===== config.mk =====
export PLATFORM = asap7
export DESIGN_NAME = instr_loader
export DESIGN_NICKNAME = d
export VERILOG_FILES = /design/src/rtl/instr_loader.sv
export SDC_FILE = /design/constraint.sdc
export NUM_CORES = 1
export LEC_CHECK = 0
export BUFFER_PORTS_ARGS = -buffer_cell BUFx4_ASAP7_75t_R
export CAP_MARGIN = 25
export CORE_MARGIN = 0.75
export CORE_UTILIZATION = 34
export CORNER = BC
export CTS_CLUSTER_DIAMETER = 50
export DETAILED_ROUTE_END_ITERATION = 12
export HOLD_SLACK_MARGIN = 2.0
export SLEW_MARGIN = 10
export SYNTH_ARGS = -nofsm -noshare
export SYNTH_HDL_FRONTEND = slang
export SYNTH_SLANG_ARGS = --single-unit

===== constraint.sdc =====
# times in ps, capacitances in fF
create_clock -name clk -period 463 [get_ports clk]
set_input_delay 69.45 -clock clk [delete_from_list [all_inputs] [get_ports clk]]
set_output_delay 69.45 -clock clk [all_outputs]
set_load 1 [all_outputs]

===== src/rtl/instr_loader.sv =====
// Boot loader: parses a framed byte stream (sync, count, words, checksum), writes each
// 16-bit word into the instruction RAM and releases the CPU once the checksum verifies.
module instr_loader #(
   parameter int         TIMEOUT   = 1024,
   parameter logic [7:0] BASE_ADDR = 8'h00
) (
   input  logic        clk,
   input  logic        rst,
   input  logic [7:0]  in_data,
   input  logic        in_valid,
   output logic        in_ready,
   output logic        mem_we,
   output logic [7:0]  mem_addr,
   output logic [15:0] mem_wdata,
   output logic        cpu_rst,
   output logic        done,
   output logic        error
);

   localparam logic [7:0] SYNC_BYTE = 8'hA5;
   localparam int         TW        = $clog2(TIMEOUT + 1);

   typedef enum logic [2:0] {SYNC, COUNT, HI, LO, CHECK, DONE, ERR} state_t;

   state_t        state_q;
   logic [7:0]    cnt_q;
   logic [7:0]    idx_q;
   logic [7:0]    sum_q;
   logic [7:0]    hi_q;
   logic [TW-1:0] tmo_q;

   logic          in_ready_q;
   logic          mem_we_q;
   logic [7:0]    mem_addr_q;
   logic [15:0]   mem_wdata_q;
   logic          cpu_rst_q;
   logic          done_q;
   logic          error_q;

   logic          xfer;
   logic          in_frame;
   logic          tmo_hit;
   logic [7:0]    idx_d;
   logic [7:0]    sum_d;

   // The timeout fires on the TIMEOUT-th consecutive idle cycle inside a frame.
   always_comb begin
      xfer     = in_valid && in_ready_q;
      in_frame = state_q inside {COUNT, HI, LO, CHECK};
      tmo_hit  = in_frame && !xfer && (tmo_q == TW'(TIMEOUT - 1));
      idx_d    = idx_q + 8'd1;
      sum_d    = sum_q + in_data;
   end

   // NOTE: rst is tested first so it overrides any handshake landing in the same cycle.
   always_ff @(posedge clk) begin
      if (rst) begin
         state_q     <= SYNC;
         cnt_q       <= 8'd0;
         idx_q       <= 8'd0;
         sum_q       <= 8'd0;
         hi_q        <= 8'd0;
         tmo_q       <= '0;
         in_ready_q  <= 1'b1;
         mem_we_q    <= 1'b0;
         mem_addr_q  <= BASE_ADDR;
         mem_wdata_q <= 16'd0;
         cpu_rst_q   <= 1'b1;
         done_q      <= 1'b0;
         error_q     <= 1'b0;
      end else begin
         mem_we_q <= 1'b0;

         if (xfer || !in_frame) tmo_q <= '0;
         else                   tmo_q <= tmo_q + TW'(1);

         if (tmo_hit) begin
            state_q <= ERR;
            error_q <= 1'b1;
         end else if (xfer) begin
            case (state_q)
               SYNC: begin
                  if (in_data == SYNC_BYTE) state_q <= COUNT;
               end
               COUNT: begin
                  if (in_data == 8'd0) begin
                     state_q <= ERR;
                     error_q <= 1'b1;
                  end else begin
                     state_q <= HI;
                     cnt_q   <= in_data;
                     idx_q   <= 8'd0;
                     sum_q   <= in_data;
                  end
               end
               HI: begin
                  hi_q    <= in_data;
                  sum_q   <= sum_d;
                  state_q <= LO;
               end
               LO: begin
                  mem_we_q    <= 1'b1;
                  mem_addr_q  <= BASE_ADDR + idx_q;
                  mem_wdata_q <= {hi_q, in_data};
                  sum_q       <= sum_d;
                  idx_q       <= idx_d;
                  state_q     <= (idx_d == cnt_q) ? CHECK : HI;
               end
               CHECK: begin
                  if (sum_d == 8'd0) begin
                     state_q    <= DONE;
                     done_q     <= 1'b1;
                     cpu_rst_q  <= 1'b0;
                     in_ready_q <= 1'b0;
                  end else begin
                     state_q <= ERR;
                     error_q <= 1'b1;
                  end
               end
               ERR: begin
                  if (in_data == SYNC_BYTE) begin
                     state_q <= COUNT;
                     error_q <= 1'b0;
                  end
               end
               default: ;
            endcase
         end
      end
   end

   assign in_ready  = in_ready_q;
   assign mem_we    = mem_we_q;
   assign mem_addr  = mem_addr_q;
   assign mem_wdata = mem_wdata_q;
   assign cpu_rst   = cpu_rst_q;
   assign done      = done_q;
   assign error     = error_q;

endmodule


==> results of run 1 <==
worst paths after layout:
path	cells after the start	to	slack (ps)	start
worst max-delay path	5	idx_q[7]$_SDFFE_PP0P_	170	state_q[0]$_SDFFE_PP0P_
worst min-delay path	1	cpu_rst$_SDFFE_PP1P_	39	cpu_rst$_SDFFE_PP1P_
worst max register to register	5	idx_q[7]$_SDFFE_PP0P_	170	state_q[0]$_SDFFE_PP0P_
worst min register to register	1	cpu_rst$_SDFFE_PP1P_	39	cpu_rst$_SDFFE_PP1P_
synthesized netlist by cell type, drive strengths merged (12+ instances only):
master / count / area share [%]
NOR2: 12 / 1.8
XNOR2: 20 / 5.4
OA21: 14 / 2.4
BUF: 34 / 4.5
INV: 62 / 4.6
OR3: 16 / 2.5
NAND2: 51 / 7.5
AND2: 19 / 2.8
OA211: 50 / 9.8
AO21: 35 / 5.2
AND3: 24 / 3.5
DFFHQN: 74 / 36
worst register-to-register path, stage delays in order, from the launching register on:
cell      delay (ps)
DFFHQNx1          56
INVx1             25
AND3x1            73
NAND2x1           72
OR4x1             46
AOI21x1           10
state kept, by name (all words and copies together) (netlist names), 3 cells and up:
| register | count |
|---|---|
| cnt_q | 8 |
| hi_q | 8 |
| idx_q | 8 |
| mem_addr | 8 |
| mem_wdata | 16 |
| state_q | 3 |
| sum_q | 8 |
| tmo_q | 11 |
report_power, final:
| part | internal (uW) | switching, uW |
|---|---|---|
| Combinational | 113 | 103 |
| Sequential | 276 | 26.0 |
| Clock | 146 | 96.6 |
per-stage QoR:
stage | instances | total power [uW] | setup slack (ps)
finish | 591 | 759.8 | 170.2
global route | 591 | 779.7 | 159.0
CTS | 591 | 760.0 | 173.4
detailed placement | 575 | 525.9 | 141.7
global placement | 575 | 524.2 | 143.8
floorplan | 473 | 507.2 | 154.9
area by class of cell:
type	count	area (sq um)	area share, %
Clock buffer	14	2.464	3.718
Clock inverter	2	0.1895	0.2860
Inverter	62	2.712	4.092
Multi-Input combinational cell	303	32.47	48.99
Sequential cell	74	21.58	32.56
Tap cell	96	2.799	4.223
Timing Repair Buffer	40	4.068	6.137
layer usage:
metal	vias to the layer above	part of all wire, %
M5	0	2.9
M3	188	48
M6	0	0
M2	2265	42
M1	1635	-
M4	30	7.5
M7	-	0
cell families after synthesis:
logic type,Yosys count,share of synthesized area [%]
flip-flops,74,36.31
AO/OA/AOI/OAI,126,23.72
AND/OR/NAND/NOR,147,22.87
XOR/XNOR,26,7.041
adder cells (fa/ha/maj),4,1.006
buffers and inverters,96,9.053
==> qor.csv, run 1 <==
metric,value,unit
Starting Density,34.80,%
slew margin rel.,57.31,%
Detail Route Antenna Nets,0,
setup bufs post-CTS,0,
Syn Area/Cell,0.1256,sq um
Port Buffers,39,
GRT M3 Usage,12.79,%
final hold slack,38.76,ps
WP buf/inv,1,
Clock Tree Root,BUFx4,
most frequent cells in the layout,"DFFHQNx1 (74), INVx1 (62), NAND2x1 (51)",
"CP delay by family, top",simple AND/OR/NAND/NOR gates,
Final TNS setup,0,ps
fin nets,502,
register area share after synthesis,36.31,%
number of fill cells,838,
Die H,14.72,microns
static leakage,0.04551,uW
Resize count post-CTS,0,
share of cells above drive strength 1,36.57,%
first-pass GRT wire length,1809,microns
initial DRC count,146,
placed inst area,63.63,sq um
row count,48,
minimum clock period,292.8,ps
largest net degree at the start of global routing,38,
Layout Skew,2.717,ps
Critical Path Start Type,flip-flop,
Vias/cell,6.968,
Hold Path Class,flip-flop to flip-flop,
final WL,1133,microns
"Net Count, Synth",485,
M4 WL,85,microns
Initial DRT Pass Iterations,4,
crit path DAT,330,ps
critical path type,flip-flop to flip-flop,
vias in the first global route,3725,
"Design Area, Final",66.28,sq um
Synth async-reset ratio,0,%
mapped cell area,59.43,sq um
Syn Inst Count,473,
synthesis-to-layout area growth,11.53,%
RSZ-0062 raised after global routing,false,
core region area,170.8,sq um
DIE WIDTH,14.72,microns
CP Data Required Time,500,ps
ANT cells,0,
busiest grt layer,M2,
M2 GRT Util,15.49,%
P per Cell Area,11460,nW/um^2
crit-path max FO,22,
Max Fclk,3416,MHz
Critical Path Max Stage Delay,73,ps
clk sink count,74,
DR WL M3,543,microns
Setup-failing EPs final,0,
drc violations,0,
Clock Latency Late Sink,48,ps
Final Hold Viols,0,
total CTS buffers,9,
Ys Warns,1,
post-synthesis cell type count,41,
hold buffer count at CTS,0,
Crit-path slowest cell,AND3x1,
Via Count,4118,
post-DP HPWL,788.5,microns
M4 usage in global routing,2.066,%
crit path cell chain,"INVx1, AND3x1, NAND2x1, OR4x1, AOI21x1",
Ports,40,
drt wl/cell,1.917,microns
CTS max path bufs,2,
total global routing track utilization,6.671,%
CTS tree,built,
Crit. End Element,flip-flop,
"Slew Viols, Final",0,
Synth Register Bits,74,
period utilisation layout,63.23,%
clk slew on worst S/H paths,18,ps
"most common cell after layout, fill and taps aside",DFFHQNx1,
total gr overflow,0,
area of the die,216.7,sq um
GP Congestion,0.5328,
top_reg_cell synth,DFFHQNx1,
routed length on M2,471,microns
worst slew pin tran,136.6,ps
H-tree depth,3,
status,"complete, no violations",
Max rail drop VDD,0.001934,V
number of max-cap violations,0,
final core utilization,38.81,%
(Power assumes the default switching activity.)
==> run 2: changes to the inputs <==
clock period = 270 ps   (was 463 ps; I/O delays follow)
==> run 2 against run 1 <==
Utilization grew 0.63 points; sequential cell count unchanged; via count about the same; critical endpoint is now state_q[0]$_SDFFE_PP0P_; largest cell class unchanged; largest power group unchanged.
==> qor.csv, run 2 (synthesized netlist as in run 1, its figures left out) <==
metric,value,unit,change
Register Area,21.58,sq um,unchanged
Starting Density,34.80,%,unchanged
Ports,40,,unchanged
critical path type,flip-flop to flip-flop,,
fin nets,524,,+4.4%
Comb power frac,33.4,%,+5.0 points
Port Buffers,39,,unchanged
number of max-cap violations,0,,unchanged
Final Hold Viols,0,,unchanged
GP Congestion,0.5361,,+0.62%
internal power,831.3,uW,+56%
DR WL M3,536,microns,-1.3%
CTS max path bufs,2,,unchanged
"CP delay by family, top",simple AND/OR/NAND/NOR gates,,
slew margin rel.,66.39,%,+9.1 points
core region area,170.8,sq um,unchanged
DIE WIDTH,14.72,microns,unchanged
routed length on M2,496,microns,+5.3%
crit path cell chain,"INVx1, AND2x4, FAx1, INVx1, MAJx2, AO221x1, AND2x2, XNOR2x2, AND4x2, OA211x2, OA21x2",,
minimum clock period,262.1,ps,-30.69 ps
worst slew pin tran,107.6,ps,-29.05 ps
largest net degree at the start of global routing,42,,+11%
vias in the first global route,3814,,+2.4%
Crit-path slowest cell,DFFHQNx1,,
Sequential Power Share,41.9,%,+2.2 points
static leakage,0.04728,uW,+3.9%
synthesis-to-layout area growth,13.35,%,
Initial DRT Pass Iterations,4,,unchanged
GRT M3 Usage,12.96,%,+0.17 points
busiest grt layer,M2,,
Switching Fraction,31.40,%,+1.8 points
final WL,1150,microns,+1.5%
most frequent cells in the layout,"DFFHQNx1 (74), INVx1 (62), NAND2x1 (51)",,
post-DP HPWL,823.7,microns,+4.5%
Hold Path Class,input port to flip-flop,,
crit-path max FO,4,,-82%
number of fill cells,842,,+0.48%
H-tree depth,3,,unchanged
Clock power frac,24.8,%,-7.1 points
share of cells above drive strength 1,39.22,%,+2.7 points
WP buf/inv,2,,+1
total CTS buffers,9,,unchanged
status,"complete, no violations",,
clk slew on worst S/H paths,18,ps,about the same
Final TNS setup,0,ps,unchanged
row count,48,,unchanged
Detail Route Antenna Nets,0,,unchanged
M4 usage in global routing,2.512,%,+0.45 points
M2 GRT Util,15.98,%,+0.49 points
drt wl/cell,1.882,microns,-1.8%
M4 WL,91,microns,+7.1%
Layout Skew,2.862,ps,+0.1447 ps
total global routing track utilization,6.766,%,+0.095 points
Crit. End Element,flip-flop,,
total gr overflow,0,,unchanged
cell mode on critical path,INVx1,,
Max Fclk,3816,MHz,+12%
"most common cell after layout, fill and taps aside",DFFHQNx1,,
CP Data Required Time,311,ps,-189 ps
clk sink count,74,,unchanged
NetSw,380.4,uW,+69%
initial DRC count,126,,-14%
total power,1212,uW,+59%
Critical Path Max Stage Delay,41,ps,-32 ps
final core utilization,39.45,%,+0.63 points
area of the die,216.7,sq um,unchanged
drc violations,0,,unchanged
crit path DAT,303,ps,-27 ps
max reg flops,16,,unchanged
P per Cell Area,17990,nW/um^2,+57%
Via Count,4119,,+0.024%
RSZ-0062 raised after global routing,false,,
Vias/cell,6.741,,-3.2%
CTS tree,built,,
Setup-failing EPs final,0,,unchanged
Max rail drop VDD,0.003486,V,+80%
Clock Latency Late Sink,48,ps,about the same
first-pass GRT wire length,1851,microns,+2.3%
multi-input logic area,32.54,sq um,+0.22%
Die H,14.72,microns,unchanged
Critical Path Start Type,flip-flop,,
"Slew Viols, Final",0,,unchanged
Clock Tree Root,BUFx4,,
ANT cells,0,,unchanged
period utilisation layout,97.07,%,+34 points
==> run 2: cell count changes in the layout (fill, tap and decap cells not counted) <==
cell | before | now
INVx3 | 1 | 2
BUFx24 | 3 | 1
BUFx4f | 2 | 1
AND4x2 | 0 | 1
BUFx3 | 1 | 23
AND2x4 | 0 | 1
AND2x2 | 19 | 18
AND4x1 | 2 | 1
==> run 2: path summary, 6_finish.rpt <==
kind                                             from                 endpoint  slack (ps)  cells after the start
worst max-delay path            sum_q[0]$_SDFFE_PP0P_  state_q[0]$_SDFFE_PP0P_           8                     11
worst min-delay path                              rst    sum_q[1]$_SDFFE_PP0P_          14                      2
worst max register to register  sum_q[0]$_SDFFE_PP0P_  state_q[0]$_SDFFE_PP0P_           8                     11
worst min register to register   cpu_rst$_SDFFE_PP1P_     cpu_rst$_SDFFE_PP1P_          38                      1
==> run 2: final cells by class <==
cell class                 instances  area share (%)
multi-input combinational        303           48.31
clock inverter                     3          0.3896
sequential                        74           32.03
timing repair buffer              62           8.896
clock buffer                      11           2.186
inverter                          62           4.026
tap                               96           4.156
==> run 2: power by group through the flow <==
stage	clock network, uW	registers, uW	logic (uW)
finish	300	507	404
global route	318	509	422
detailed placement	0	524	401
global placement	0	523	398
CTS	304	508	403
floorplan	0	517	353
==> run 2: per-stage QoR <==
stage          hold slack, ps  std cells  instance area (sq um)  setup slack, ps
2_1_floorplan           35.83        473                  59.53          -0.9305
3_3_place_gp            37.16        596                  65.52           -11.06
3_5_place_dp            37.69        596                  65.52           -11.65
4_1_cts                 13.80        610                  67.26           0.5730
5_1_grt                 12.27        611                  67.36          0.06523
6_report                13.81        611                  67.36            7.914
==> run 2: per-layer routing <==
metal	share of wire [%]	vias to the layer above
M3	47	191
M2	43	2220
M4	7.9	31
M1	-	1677
M5	2.3	0
M6	0	0
M7	0	-
==> run 2: repair_timing <==
action | in CTS | in global routing
resized for setup | 0 | 1
hold buffers | 0 | 0
setup endpoints to repair | 0 | 3
setup buffers | 0 | 1
==> run 3: changes to the inputs <==
CORE_ASPECT_RATIO = 0.9   (was not set)
==> run 3 against run 2 <==
Clock skew increased by 0.13 ps; cell area grew 0.50%; sequential share of layout area fell by 0.16 points; sequential cell count did not move; critical path type unchanged.
==> qor.csv, run 3 (synthesized netlist as in run 1, its figures left out) <==
metric,value,unit,change
static leakage,0.04780,uW,+1.1%
initial DRC count,124,,-1.6%
largest net degree at the start of global routing,39,,-7.1%
Clock Latency Late Sink,48,ps,about the same
status,"complete, no violations",,
M4 WL,99,microns,+8.8%
Initial DRT Pass Iterations,3,,-1
worst slew pin tran,107.4,ps,-0.1625 ps
vias in the first global route,3804,,-0.26%
pre-CTS setup slack,-12.61,ps,-0.9578 ps
total gr overflow,0,,unchanged
Starting Density,34.48,%,-0.32 points
crit-path max FO,4,,unchanged
synthesis-to-layout area growth,13.91,%,
final core utilization,39.27,%,-0.17 points
GP Congestion,0.5559,,+3.7%
routed length on M2,491,microns,-1.0%
clk sink count,74,,unchanged
Critical Path Start Type,flip-flop,,
drt wl/cell,1.882,microns,about the same
Ports,40,,unchanged
total CTS buffers,9,,unchanged
first-pass GRT wire length,1845,microns,-0.32%
slew margin rel.,66.44,%,about the same
number of max-cap violations,0,,unchanged
row count,46,,-4.2%
area of the die,216.7,sq um,about the same
Final Hold Viols,0,,unchanged
P per Cell Area,18480,nW/um^2,+2.7%
Setup-failing EPs final,0,,unchanged
CP Data Required Time,311,ps,about the same
Crit. End Element,flip-flop,,
Clock Tree Root,BUFx4,,
Layout Cells excl Fill,609,,-0.33%
Placed Cells,592,,-0.67%
Final TNS setup,0,ps,unchanged
hold buffer count at CTS,0,,unchanged
max reg flops,16,,unchanged
total global routing track utilization,6.655,%,-0.11 points
post-DP HPWL,808.5,microns,-1.8%
most frequent cells in the layout,"DFFHQNx1 (74), INVx1 (62), NAND2x1 (51)",,
Vias/cell,6.872,,+1.9%
Via Count,4185,,+1.6%
DIE WIDTH,15.44,microns,+4.9%
fin nets,526,,+0.38%
critical path type,flip-flop to flip-flop,,
Max Fclk,3789,MHz,-0.70%
Detail Route Antenna Nets,0,,unchanged
Hold Path Class,input port to flip-flop,,
ANT cells,0,,unchanged
drc violations,0,,unchanged
Die H,14.04,microns,-4.6%
core region area,172.4,sq um,+0.94%
total power,1251,uW,+3.2%
share of cells above drive strength 1,39.46,%,+0.24 points
crit path DAT,305,ps,+2 ps
Layout Skew,2.988,ps,+0.1266 ps
H-tree depth,3,,unchanged
Port Buffers,39,,unchanged
minimum clock period,263.9,ps,+1.841 ps
worst setup margin,6.073,ps,-1.841 ps
Max rail drop VDD,0.005340,V,+53%
"most common cell after layout, fill and taps aside",DFFHQNx1,,
final WL,1146,microns,-0.35%
CTS tree,built,,
CTS max path bufs,2,,unchanged
clk slew on worst S/H paths,18,ps,about the same
period utilisation layout,97.75,%,+0.68 points
DR WL M3,530,microns,-1.1%
"Slew Viols, Final",0,,unchanged
-- run 3: changes by cell type in the layout (fill, tap and decap cells not counted), sizes merged --
cell and change:
INV -1, BUF +3
-- run 3: through the flow --
step	instance area (sq um)	hold WS, ps
after floorplan	59.53	35.83
after global placement	65.41	37.48
after detailed placement	65.41	38.25
after CTS	67.51	15.08
after global routing	67.69	13.72
final	67.69	15.91
-- run 3: power breakdown --
part	internal, uW	switching, uW	total (uW)	leakage (uW)
logic	214	192	407	0.0339
registers	474	32.2	506	0.0121
clock network	184	155	338	0.00174
total	872	379	1250	0.0478
-- run 3: cell type report --
type	count	area, sq um
clock inverters	2	0.1895
repair buffers	64	6.167
fillers	834	104.7
clock buffers	12	1.823
flip-flops and latches	74	21.58
inverters	62	2.712
multi-input cells	303	32.54
well taps	92	2.683
-- run 3: critical path: stages (launching register included) --
cell	delay (ps)
DFFHQNx1	41
INVx1	12
AND2x4	17
FAx1	25
INVx1	14
MAJx2	23
AO221x1	21
AND2x2	15
XNOR2x2	22
AND4x2	29
OA211x2	21
OA21x2	15
-- run 3: metal layers --
| metal | vias up | GRT usage (%) | share of wire [%] |
|---|---|---|---|
| M7 | - | 0 | 0 |
| M6 | 0 | 0 | 0 |
| M5 | 0 | 1.773 | 2.1 |
| M4 | 28 | 2.600 | 8.6 |
| M3 | 186 | 12.81 | 46 |
| M2 | 2290 | 15.22 | 43 |
| M1 | 1681 | - | - |
-- run 3: worst paths after layout --
path,from,end,slack (ps),depth (start not counted)
worst max-delay path,sum_q[0]$_SDFFE_PP0P_,state_q[0]$_SDFFE_PP0P_,6,11
worst min-delay path,rst,sum_q[6]$_SDFFE_PP0P_,16,2
worst max register to register,sum_q[0]$_SDFFE_PP0P_,state_q[0]$_SDFFE_PP0P_,6,11
worst min register to register,cpu_rst$_SDFFE_PP1P_,cpu_rst$_SDFFE_PP1P_,39,1
-- run 3: timing repair --
| item | in CTS | in global routing |
|---|---|---|
| endpoints found under the hold margin | 0 | 0 |
| setup buffers | 1 | 2 |
| pin swaps | 1 | 1 |
| endpoints found under the setup margin | 2 | 2 |
| gates resized for setup | 0 | 1 |
